--- src/rtl/lfsr_burst_sched.sv ---
// Burst scheduler that reseeds an external 8-bit LFSR and streams its bytes
// to a UART TX over valid/ready, with a programmable idle gap between bytes.
module lfsr_burst_sched #(
    parameter int CNT_W = 16,
    parameter int GAP_W = 8
) (
    input  logic             clk,
    input  logic             rst,
    input  logic             start,
    input  logic             abort,
    input  logic [CNT_W-1:0] burst_len,
    input  logic [GAP_W-1:0] gap_cycles,
    input  logic [7:0]       lfsr_data,
    output logic             lfsr_rst,
    output logic             lfsr_en,
    output logic [7:0]       tx_data,
    output logic             tx_valid,
    input  logic             tx_ready,
    output logic             busy,
    output logic             done,
    output logic [CNT_W-1:0] byte_count
);

    typedef enum logic [2:0] {IDLE, SEED, LOAD, SEND, GAP} state_t;

    state_t           state, state_n;
    logic [CNT_W-1:0] len_q, len_n, cnt_n;
    logic [GAP_W-1:0] gap_q, gap_n, gcnt, gcnt_n;
    logic [7:0]       data_n;
    logic             valid_n, done_n, hs;

    assign hs = (state == SEND) && tx_valid && tx_ready;

    // The LFSR must step on the handshake edge itself so the following LOAD
    // already sees the next pattern byte; this is the only unregistered output.
    assign lfsr_en = rst && hs;

    always_comb begin
        state_n = state;
        len_n   = len_q;
        gap_n   = gap_q;
        gcnt_n  = gcnt;
        cnt_n   = byte_count;
        data_n  = tx_data;
        valid_n = tx_valid;
        done_n  = 1'b0;
        case (state)
            IDLE: begin
                if (start && burst_len != '0) begin
                    len_n   = burst_len;
                    gap_n   = gap_cycles;
                    cnt_n   = '0;
                    state_n = SEED;
                end
            end
            SEED: state_n = LOAD;
            LOAD: begin
                data_n  = lfsr_data;
                valid_n = 1'b1;
                state_n = SEND;
            end
            SEND: begin
                if (hs) begin
                    valid_n = 1'b0;
                    cnt_n   = byte_count + CNT_W'(1);
                    if (cnt_n == len_q) begin
                        state_n = IDLE;
                        done_n  = 1'b1;
                    end else if (gap_q == '0) begin
                        state_n = LOAD;
                    end else begin
                        state_n = GAP;
                        gcnt_n  = gap_q;
                    end
                end
            end
            GAP: begin
                if (gcnt <= GAP_W'(1)) state_n = LOAD;
                else                   gcnt_n  = gcnt - GAP_W'(1);
            end
            default: state_n = IDLE;
        endcase
        // Abort keeps any byte counted on this same edge but never signals done.
        if (abort && state != IDLE) begin
            state_n = IDLE;
            valid_n = 1'b0;
            done_n  = 1'b0;
        end
    end

    always_ff @(posedge clk) begin
        if (!rst) begin
            state      <= IDLE;
            len_q      <= '0;
            gap_q      <= '0;
            gcnt       <= '0;
            byte_count <= '0;
            tx_data    <= '0;
            tx_valid   <= 1'b0;
            done       <= 1'b0;
            busy       <= 1'b0;
            lfsr_rst   <= 1'b1;
        end else begin
            state      <= state_n;
            len_q      <= len_n;
            gap_q      <= gap_n;
            gcnt       <= gcnt_n;
            byte_count <= cnt_n;
            tx_data    <= data_n;
            tx_valid   <= valid_n;
            done       <= done_n;
            busy       <= (state_n != IDLE);
            lfsr_rst   <= (state_n == SEED);
        end
    end

endmodule

--- config.mk ---
export PLATFORM = asap7
export DESIGN_NAME = lfsr_burst_sched
export DESIGN_NICKNAME = d
export VERILOG_FILES = /design/src/rtl/lfsr_burst_sched.sv
export SDC_FILE = /design/constraint.sdc
export NUM_CORES = 1
export LEC_CHECK = 0
export BUFFER_PORTS_ARGS = -buffer_cell BUFx4_ASAP7_75t_R
export CORE_MARGIN = 1
export CORE_UTILIZATION = 35
export CORNER = BC
export DETAILED_ROUTE_END_ITERATION = 16
export GPL_TIMING_DRIVEN = 0
export PLACE_DENSITY = 0.66
export SLEW_MARGIN = 20
export SYNTH_ARGS = -nofsm -noshare
export SYNTH_HDL_FRONTEND = slang
export SYNTH_SLANG_ARGS = --single-unit
--- constraint.sdc ---
# times in ps, capacitances in fF
create_clock -name clk -period 381 [get_ports clk]
set_clock_uncertainty 5 [all_clocks]
set_input_delay 57.15 -clock clk [delete_from_list [all_inputs] [get_ports clk]]
set_output_delay 57.15 -clock clk [all_outputs]
set_load 2 [all_outputs]
After elaboration in Yosys (flattened, before gate mapping)
Cells that the tools add are included.
- $add $sub $neg: 2
- order comparisons: 1
- eq/ne operators: 11
- muxes and demuxes: 18
- bitwise logic cells: 3
- reductions and logical operators: 19
- operator list (cell ; number):
    two-way mux 16 bit ; 2
    two-way mux 8 bit ; 4
    one-hot mux 16 bit (2 select lines) ; 1
    two-way mux 3 bit ; 6
    adder 16 x 1 -> 16 bit, second input constant ; 1
    equality test 16 bit ; 1
    one-hot mux 8 bit (2 select lines) ; 1
    nonzero test 16 bit ; 1
    one-hot mux 3 bit (5 select lines) ; 1
    inequality test 2 bit, second input constant ; 5
    less-or-equal comparator 8 x 1 -> 1 bit, second input constant ; 1
    zero test 8 bit ; 1
    subtractor 8 x 1 -> 8 bit, second input constant ; 1
    equality test 3 x 1 -> 1 bit, second input constant ; 2
    equality test 3 x 2 -> 1 bit, second input constant ; 2
    nonzero test 2 bit ; 3
    nonzero test 3 bit ; 2
    logical AND 1 bit ; 5
    AND reduction 5 bit ; 1
    AND reduction 2 bit ; 2
    OR reduction 4 bit ; 1
    equality test 3 bit, second input constant ; 1
    zero test 3 bit ; 1
    NOT 1 bit ; 3
    other kinds (4) ; 5
- register bits: 63
- input port bits: 37
- output and inout port bits: 29

Depth between registers and ports, before layout
Gate-level depths: netlist of run 1.
- word-level depth: 7
- mapped depth: 9

Worst setup path after synthesis of run 1
OpenSTA, ideal clock, no wires.
- path type: register to register
- from: register byte_count[2]
- to: register gcnt[1]
- arrival: 281.2 ps
- data required time: 366.8 ps
- path slack: 85.6 ps
- cell stages (with the launch flop): 10
- cell sequence: DFFHQNx1 -> BUFx6f -> OR5x1 -> BUFx6f -> OR4x2 -> XNOR2x1 -> OR5x1 -> OR3x1 -> AO21x2 -> AO32x1
- cells in the longest elaborated chain, start to end: 4
- RTL lines (what ; line ; text):
    from (decl) ; 21 ; output logic [CNT_W-1:0] byte_count
    from (signal assigned) ; 108 ; byte_count <= cnt_n;
    adder 16 x 1 -> 16 bit ; 65 ; cnt_n = byte_count + CNT_W'(1);
    equality test 16 bit ; 66 ; if (cnt_n == len_q) begin
    inequality test 2 bit (no line) ; -- ;
    AND reduction 5 bit (no line) ; -- ;
    to (signal assigned) ; 107 ; gcnt <= gcnt_n;
    to (decl) ; 28 ; logic [GAP_W-1:0] gap_q, gap_n, gcnt, gcnt_n;
No other way between the ends.
A chain may end at the register's enable or synchronous reset.

Worst setup path after layout of run 1
- from: register byte_count[3]
- to: register gcnt[1]
Same word-level chain as after synthesis.

==> results of run 1 <==
## stage by stage
stage | hold WS, ps | instances | total power (W) | utilization, %
floorplan | 41.2 | 449 | 0.000432 | -
global placement | 42.9 | 606 | 0.000472 | 41.8
detailed placement | 43.8 | 606 | 0.000473 | 41.8
CTS | 29.0 | 620 | 0.000716 | 43.2
global route | 27.5 | 620 | 0.000731 | 43.2
finish | 29.9 | 620 | 0.000714 | 43.2
## final cells by class
type / instances / area [µm²]
tap: 92 / 2.68
multi-input combinational: 312 / 33.5
timing repair buffer: 65 / 6.63
fill: 789 / 89.1
buffer: 34 / 2.70
clock buffer: 14 / 2.26
inverter: 40 / 1.75
sequential: 63 / 18.4
## state kept, by name, indices dropped and copies added (netlist names)
signal      count
byte_count     16
len_q          16
gap_q           8
gcnt            8
tx_data         8
state           3
busy            1
done            1
lfsr_rst        1
tx_valid        1
## metal layers
layer  up-vias  GRT usage [%]  part of all wire, %
M1        1720              -                    -
M2        2349           18.1                   43
M3         253           13.9                   45
M4          36           2.12                  8.4
M5           0           2.48                  3.2
M6           0              0                    0
M7           -              0                    0
## worst max-delay path: stages (launching register included)
cell	delay, ps
DFFHQNx1	52
OR5x1	49
BUFx6f	23
OR4x2	38
XNOR2x1	19
OR5x1	38
OR3x1	30
AO21x2	28
AO32x1	26
## path summary, 6_finish.rpt
kind                                     from         end  slack, ps  cells past startpoint
worst max-delay path            byte_count[3]     gcnt[1]         66                      8
worst min-delay path             lfsr_data[4]  tx_data[4]         30                      2
worst max register to register  byte_count[3]     gcnt[1]         66                      8
worst min register to register       tx_valid    tx_valid         44                      2
## cell usage after synthesis (5+ instances only)
master	instances
AOI211x1	5
AND3x1	17
AOI21x1	10
OR3x1	19
NOR2x1	21
NOR3x1	6
BUFx2	29
OA21x2	25
OR4x1	9
INVx1	40
AND4x1	7
OR2x2	13
DFFHQNx1	63
XOR2x2	13
OA211x2	38
OAI21x1	6
AO32x1	7
XNOR2x2	12
NAND2x1	49
AO21x1	20
AND2x2	14
OR5x1	9
## cells by family after synthesis
family                 count (synthesis)  synth area share [%]
AND/OR/NAND/NOR                      167                  27.8
AO/OA/AOI/OAI                        119                  24.3
buffers and inverters                 74                  7.90
flip-flops                            63                  32.6
XOR/XNOR                              26                  7.43
## where the power goes
part | leakage, nW | total [W] | switching, W | internal, W
clock network | 2.00 | 0.000249 | 0.0000931 | 0.000156
logic | 33.1 | 0.000172 | 0.0000792 | 0.0000929
registers | 10.3 | 0.000293 | 0.0000158 | 0.000277
==> flow_metrics.py, run 1 <==
metrics = {
    "clock_tree": {
        "htreeDepth": 3,
        "root_buffer": "BUFx4",
        "ctsResizeCount": 0,
        "holdBufCountCts": 0,
        "clk_latency_ps": 47,
        "cts_tree": "done",
        "postCtsSetupBuffers": 0,
        "clkTransAtPathRegs_ps": 17,
        "clock_sinks": 63,
        "numCtsBuffers": 9,
        "clockBufferDepth": 2,
    },
    "route": {
        "ant_nets": 0,
        "wl_m2_um": 564,
        "wl_per_cell_um": 2.10,
        "wl_um": 1300,
        "vias_per_cell": 7.03,
        "dr_total_vias": 4358,
        "dr.pass1.iters": 4,
        "wl_m3_um": 584,
        "routed-wl-m4_um": 109,
        "drtIter0Drc": 67,
        "drc": 0,
    },
    "floorplanning": {
        "dieArea_um2": 216,
        "chipHeight_um": 14.7,
        "chipWidth_um": 14.7,
        "io-pin-count": 66,
        "std_cell_rows": 46,
        "initial_utilization_pct": 35.9,
        "core_um2": 157,
    },
    "global_route": {
        "grt_pass1_wl_um": 2020,
        "overflow": 0,
        "grt_max_degree": 11,
        "grt_pass1_vias": 4016,
        "grt_usage_pct": 7.48,
    },
    "finish": {
        "nNetsFinal": 562,
        "areaGrowthSynthToFinish_pct": 20.6,
        "layout-drive-gt1-share_pct": 44.3,
        "num_antenna_cells": 0,
        "final_common_cell": "BUFx4",
        "design_area_um2": 67.9,
        "final_cell_mix": "BUFx4, DFFHQNx1, NAND2x1",
    },
    "setup_path": {
        "crit_type": "reg2reg",
        "critical_path_peak_fanout": 10,
        "arrival_ps": 354,
        "required_ps": 420,
        "end_kind": "register",
        "start_kind": "register",
    },
    "place": {
        "placedInstanceArea_um2": 65.6,
        "place_ws_ps": 64.5,
        "place_congestion": 0.568,
        "hpwl_um": 1010,
        "io_buffers": 65,
    },
    "yosys": {
        "ys.flop_type": "DFFHQNx1",
        "synth_area_um2": 56.3,
        "async_flop_share_pct": 0,
        "syn_nets": 486,
        "synth_seq_area_share_pct": 32.6,
        "syn_inst": 449,
        "synth-seq-cells": 63,
        "yosys.area.top_type_share_pct": 32.6,
        "synth_cell_types": 33,
        "synth.avg_cell_area_um2": 0.125,
        "synth_top_area_cell": "DFFHQNx1",
        "synthTopCellsByArea": "DFFHQNx1, OA211x2, NAND2x1",
        "synth_warnings": 1,
    },
    "worst_hold_path": {
        "hold_path.class": "in2reg",
    },
    "timing": {
        "finalSetupViolCount": 0,
        "finalSetupTns_ps": 0,
        "period_needed_ps": 315,
        "fin_ws_ps": 66.4,
        "fmax_ghz": 3.18,
        "slew_violations": 0,
        "fin_crit_sh_pct": 82.6,
        "maxSlewHeadroom_pct": 77.8,
        "hold_violations": 0,
        "grt_setup_unrepaired": "false",
        "worst_slew_pin_slew_ps": 71.2,
    },
    "power_and_ir_drop": {
        "p_leak_nw": 45.4,
        "p_per_area_nw_per_um2": 10500,
        "vdd_drop_max_mv": 3.28,
    },
    "run": {
        "maxCapViolations": 0,
    },
    "outcome": {
        "outcome": "finished, final reports clean",
    },
}
No activity file was read; power rests on OpenSTA's default activity.
==> run 2: changes to the inputs <==
--- a/config.mk
+++ b/config.mk
@@ -5,13 +5,14 @@
 export SDC_FILE = /design/constraint.sdc
 export NUM_CORES = 1
 export LEC_CHECK = 0
+export ABC_AREA = 1
 export BUFFER_PORTS_ARGS = -buffer_cell BUFx4_ASAP7_75t_R
 export CORE_MARGIN = 1
 export CORE_UTILIZATION = 35
 export CORNER = BC
 export DETAILED_ROUTE_END_ITERATION = 16
 export GPL_TIMING_DRIVEN = 0
-export PLACE_DENSITY = 0.66
+export PLACE_DENSITY = 0.68
 export SLEW_MARGIN = 20
 export SYNTH_ARGS = -nofsm -noshare
 export SYNTH_HDL_FRONTEND = slang
==> constraint.sdc (replaced) <==
# times in ps, capacitances in fF
create_clock -name clk -period 275 [get_ports clk]
set_clock_uncertainty 5 [all_clocks]
set_input_delay 41.25 -clock clk [delete_from_list [all_inputs] [get_ports clk]]
set_output_delay 41.25 -clock clk [all_outputs]
set_load 2 [all_outputs]
==> flow_metrics.py, run 2 <==
metrics = {
    "outcome": {
        "outcome": "finished, final reports clean",
    },
    "global_route": {
        "grt_pass1_wl_um": 1980,
        "grt_pass1_vias": 4125,
        "grt_max_degree": 13,
        "overflow": 0,
        "grt_usage_pct": 7.00,
    },
    "floorplanning": {
        "std_cell_rows": 47,
        "chipWidth_um": 14.9,
        "initial_utilization_pct": 35.6,
        "dieArea_um2": 221,
        "core_um2": 162,
        "io-pin-count": 66,
        "chipHeight_um": 14.9,
    },
    "clock_tree": {
        "clk_latency_ps": 48,
        "clockBufferDepth": 2,
        "root_buffer": "BUFx4",
        "cts_tree": "done",
        "clkTransAtPathRegs_ps": 18,
        "htreeDepth": 3,
        "numCtsBuffers": 9,
        "holdBufCountCts": 0,
        "clock_sinks": 63,
    },
    "timing": {
        "finalSetupTns_ps": 0,
        "finalSetupViolCount": 0,
        "worst_slew_pin_slew_ps": 75.7,
        "fmax_ghz": 3.65,
        "grt_setup_unrepaired": "true",
        "slew_violations": 0,
        "hold_violations": 0,
        "maxSlewHeadroom_pct": 76.4,
        "fin_ws_ps": 1.26,
        "holdWs_ps": 6.96,
        "fin_crit_sh_pct": 99.5,
        "period_needed_ps": 274,
    },
    "setup_path": {
        "r2r_setup_slack_ps": 1,
        "start_kind": "register",
        "crit_start": "byte_count[2]",
        "crit_end": "gcnt[4]",
        "end_kind": "register",
        "crit_type": "reg2reg",
        "critical_path_peak_fanout": 8,
        "required_ps": 305,
        "timing.rr.end": "gcnt[4]",
        "arrival_ps": 303,
        "r2r_start": "byte_count[2]",
        "reg2regPathDepth": 15,
    },
    "power_and_ir_drop": {
        "p_per_area_nw_per_um2": 16800,
        "p_leak_nw": 48.0,
        "vdd_drop_max_mv": 4.66,
    },
    "yosys": {
        "synth_area_um2": 57.9,
        "syn_nets": 507,
        "synth_warnings": 1,
        "synthTopCellsByArea": "DFFHQNx1, OA21x2, NAND2x1",
        "syn_inst": 470,
        "synth_most_common_cell": "INVx1",
        "synth_top_area_cell": "DFFHQNx1",
        "yosys.area.top_type_share_pct": 31.7,
        "synth.avg_cell_area_um2": 0.123,
        "async_flop_share_pct": 0,
        "synth-seq-cells": 63,
        "synth_cell_types": 32,
        "synth_common_cells": "INVx1, DFFHQNx1, OA21x2",
        "ys.flop_type": "DFFHQNx1",
        "synth_seq_area_share_pct": 31.7,
    },
    "worst_hold_path": {
        "hold_path.class": "in2reg",
    },
    "route": {
        "drtIter0Drc": 69,
        "wl_per_cell_um": 1.88,
        "wl_m2_um": 474,
        "vias_per_cell": 6.47,
        "wl_m3_um": 634,
        "drc": 0,
        "dr.pass1.iters": 3,
        "ant_nets": 0,
        "wl_um": 1260,
        "routed-wl-m4_um": 95,
        "dr_total_vias": 4314,
    },
    "place": {
        "place_ws_ps": -18.9,
        "place_congestion": 0.592,
        "hpwl_um": 985,
        "io_buffers": 64,
        "dp.cells": 628,
    },
    "finish": {
        "final_cell_mix": "INVx1, BUFx4, DFFHQNx1",
        "areaGrowthSynthToFinish_pct": 24.5,
        "instances_no_fill": 667,
        "nNetsFinal": 605,
        "top_regs": "byte_count x16, len_q x16",
        "utilization_pct": 44.4,
        "layout-drive-gt1-share_pct": 42.8,
        "final_common_cell": "INVx1",
        "num_antenna_cells": 0,
        "nFillCells": 823,
    },
    "run": {
        "maxCapViolations": 0,
    },
}
## run 2: cell types whose count changed in the layout (fill, tap and decap cells not counted), sizes merged, moves of 11 or more
cell and change:
INV +45, OA21 +27, OA211 -25, OR3 -19
NAND3 +18, NOR2 +18, OAI21 +16, OR2 -13
XNOR2 -11
## run 2: layout make-up
cell class	count	area [µm²]	area share, %
multi-input cells	308	34.6	48.0
flip-flops and latches	63	18.4	25.6
repair buffers	88	8.81	12.2
inverters	82	3.66	5.08
well taps	94	2.74	3.80
clock buffers	12	2.03	2.81
plain buffers	16	1.25	1.74
clock inverters	4	0.539	0.749
## run 2: metal layers
metal / part of all wire (%) / GRT usage, % / up-vias
M6: 0 / 0 / 0
M5: 4.0 / 2.27 / 0
M3: 51 / 14.4 / 211
M4: 7.6 / 2.70 / 58
M7: 0 / 0 / -
M1: - / - / 1743
M2: 38 / 14.6 / 2302
## run 2: repair_timing
item	in CTS	in global routing
cloned	1	0
endpoints found under the setup margin	10	10
resized for setup	4	2
pin swaps	9	18
setup buffers	16	7
## run 2: stage by stage
step	area (µm²)	power [W]
after detailed placement	67.2	0.000851
final	72.1	0.00121
after global placement	67.2	0.000849
after CTS	71.5	0.00121
after global routing	72.1	0.00124
after floorplan	57.9	0.000766
## run 2: worst min-delay path by stage
stage	startpoint	to	cells after the start	slack, ps
after global routing	lfsr_data[3]	tx_data[3]	2	4
after CTS	lfsr_data[3]	tx_data[3]	2	6
final	lfsr_data[4]	tx_data[4]	2	7
after global placement	byte_count[5]	byte_count[5]	1	43
after floorplan	byte_count[5]	byte_count[5]	1	41
after detailed placement	len_q[6]	len_q[6]	2	43
## run 2: cells by family (layout without fill, tap and decap cells)
logic type	count (synthesis)	in the layout	share of synthesized area, %
buf+inv	99	202	8.71
simple gates	154	154	28.4
flops	63	63	31.7
xor+xnor	16	16	4.43
compound gates	138	138	26.8
## run 2: worst max-delay path, stage by stage (launching register included)
cell and delay, ps:
DFFHQNx1 45, INVx2 17, NAND2x2 18, NOR2x2 20, NAND2x2 18, OAI21x1 13
INVx1 11, OAI21x1 8, NAND2x1 17, INVx1 10, NAND2x1 14, NOR2x1 13
AOI21x1 11, BUFx6f 17, OAI21x1 9, AOI21x1 9
## run 2: power breakdown
group	switching (W)	internal (W)	leakage (nW)	total, W
Combinational	0.000203	0.000200	35.5	0.000403
Clock	0.000146	0.000208	2.07	0.000354
Sequential	0.0000329	0.000419	10.4	0.000452
Total	0.000382	0.000827	48.0	0.00121
==> run 3: changes to the inputs <==
--- a/config.mk
+++ b/config.mk
@@ -5,14 +5,13 @@
 export SDC_FILE = /design/constraint.sdc
 export NUM_CORES = 1
 export LEC_CHECK = 0
-export ABC_AREA = 1
 export BUFFER_PORTS_ARGS = -buffer_cell BUFx4_ASAP7_75t_R
 export CORE_MARGIN = 1
 export CORE_UTILIZATION = 35
 export CORNER = BC
 export DETAILED_ROUTE_END_ITERATION = 16
 export GPL_TIMING_DRIVEN = 0
-export PLACE_DENSITY = 0.68
+export PLACE_DENSITY_LB_ADDON = 0.12
 export SLEW_MARGIN = 20
 export SYNTH_ARGS = -nofsm -noshare
 export SYNTH_HDL_FRONTEND = slang
==> flow_metrics.py, run 3 (same netlist as run 1, synthesis figures left out) <==
metrics = {
    "outcome": {
        "outcome": "complete, but fails checks",
        "violations": "setup timing",
    },
    "floorplanning": {
        "initial_utilization_pct": 35.9,
        "io-pin-count": 66,
        "core_um2": 157,
        "chipHeight_um": 14.7,
        "dieArea_um2": 216,
        "chipWidth_um": 14.7,
        "std_cell_rows": 46,
    },
    "timing": {
        "finalSetupViolCount": 10,
        "maxSlewHeadroom_pct": 77.9,
        "grt_setup_unrepaired": "true",
        "fin_crit_sh_pct": 107,
        "finalSetupTns_ps": -143,
        "slew_violations": 0,
        "worst_slew_pin_slew_ps": 70.7,
        "hold_violations": 0,
        "fmax_ghz": 3.39,
        "period_needed_ps": 295,
        "fin_ws_ps": -19.9,
    },
    "setup_path": {
        "end_kind": "register",
        "crit_type": "reg2reg",
        "critPathBufInv": 1,
        "cpMostUsedCell": "OR5x1",
        "arrival_ps": 336,
        "worst_path_largest_cell_delay_ps": 51,
        "start_kind": "register",
        "critical_path_peak_fanout": 7,
        "critPathSlowestCell": "DFFHQNx2",
        "path_delay_family": "simple AND/OR/NAND/NOR gates",
        "required_ps": 316,
        "crit_chain": "OR5x1, BUFx6f, OR4x2, XNOR2x1, OR5x1, OR3x1, AO21x2, AO32x1",
    },
    "finish": {
        "num_antenna_cells": 0,
        "top_regs": "byte_count x16, len_q x16",
        "utilization_pct": 43.9,
        "areaGrowthSynthToFinish_pct": 22.3,
        "layout-drive-gt1-share_pct": 46.3,
        "final_common_cell": "BUFx4",
        "design_area_um2": 68.8,
        "nNetsFinal": 572,
        "nFillCells": 829,
        "final_cell_mix": "BUFx4, DFFHQNx1, NAND2x1",
    },
    "global_route": {
        "grt_pass1_wl_um": 2150,
        "grt_pass1_vias": 4035,
        "grt_usage_pct": 8.11,
        "grt_max_degree": 13,
        "overflow": 0,
    },
    "clock_tree": {
        "clock_sinks": 63,
        "numCtsBuffers": 9,
        "htreeDepth": 3,
        "clockBufferDepth": 2,
        "cts_tree": "done",
        "clk_latency_ps": 48,
        "clkTransAtPathRegs_ps": 19,
        "root_buffer": "BUFx4",
    },
    "route": {
        "wl_m3_um": 641,
        "wl_per_cell_um": 2.22,
        "routed-wl-m4_um": 98,
        "wl_um": 1400,
        "vias_per_cell": 7.01,
        "drtIter0Drc": 77,
        "dr_total_vias": 4430,
        "drc": 0,
        "ant_nets": 0,
        "dr.pass1.iters": 4,
        "top_layer_used": "M5",
        "wl_m2_um": 631,
    },
    "place": {
        "placedInstanceArea_um2": 65.7,
        "io_buffers": 65,
        "place_congestion": 0.561,
        "hpwl_um": 1070,
        "place_ws_ps": -40.3,
    },
    "power_and_ir_drop": {
        "combPwrFrac_pct": 25.4,
        "internal_power_w": 0.000687,
        "vdd_drop_max_mv": 5.19,
        "swShare_pct": 29.5,
        "clock_power_share_pct": 33.2,
        "switchingPower_w": 0.000288,
        "p_per_area_nw_per_um2": 14200,
        "power_frac_seq_pct": 41.5,
        "p_leak_nw": 46.9,
    },
    "worst_hold_path": {
        "hold_path.class": "in2reg",
    },
    "run": {
        "maxCapViolations": 0,
    },
}
-- run 3: routing by layer --
metal | vias up | track usage, %
M7 | - | 0
M4 | 35 | 2.40
M1 | 1740 | -
M2 | 2455 | 19.8
M6 | 0 | 0
M3 | 200 | 15.1
M5 | 0 | 2.27
-- run 3: stage by stage --
step           std cells  power, W  hold WS, ps
2_1_floorplan        449  0.000599         41.2
3_3_place_gp         606  0.000656         42.8
3_5_place_dp         606  0.000657         43.0
4_1_cts              630  0.000974         10.6
5_1_grt              632   0.00100         8.54
6_report             632  0.000975         11.9
-- run 3: repair_timing --
action | in CTS | in global routing
resized for setup | 4 | 3
gates cloned | 0 | 0
hold endpoints to repair | 0 | 0
setup buffers | 8 | 3
hold buffers | 0 | 0
setup endpoints to repair | 12 | 11
pin swaps | 9 | 4
-- run 3: cell type report --
class                           count  area (µm²)  area share (%)
Multi-Input combinational cell    312        33.6            48.8
Sequential cell                    63        18.4            26.7
Timing Repair Buffer               76        7.63            11.1
Tap cell                           92        2.68            3.90
Buffer                             33        2.65            3.86
Inverter                           40        1.76            2.56
Clock buffer                       12        1.71            2.48
Clock inverter                      4       0.394           0.572
-- run 3: final timing paths --
check | start | to | slack [ps] | depth (start not counted)
max reg2reg | byte_count[3] | gcnt[1] | -20 | 8
min | lfsr_data[0] | tx_data[0] | 12 | 2
min reg2reg | tx_valid | tx_valid | 44 | 2
max | byte_count[3] | gcnt[1] | -20 | 8
-- run 3: power groups by stage --
stage | Combinational [W] | Sequential [W] | Clock, W
4_1_cts | 0.000244 | 0.000404 | 0.000325
3_5_place_dp | 0.000239 | 0.000417 | 0
2_1_floorplan | 0.000185 | 0.000413 | 0
5_1_grt | 0.000258 | 0.000406 | 0.000337
3_3_place_gp | 0.000239 | 0.000417 | 0
6_report | 0.000247 | 0.000404 | 0.000323
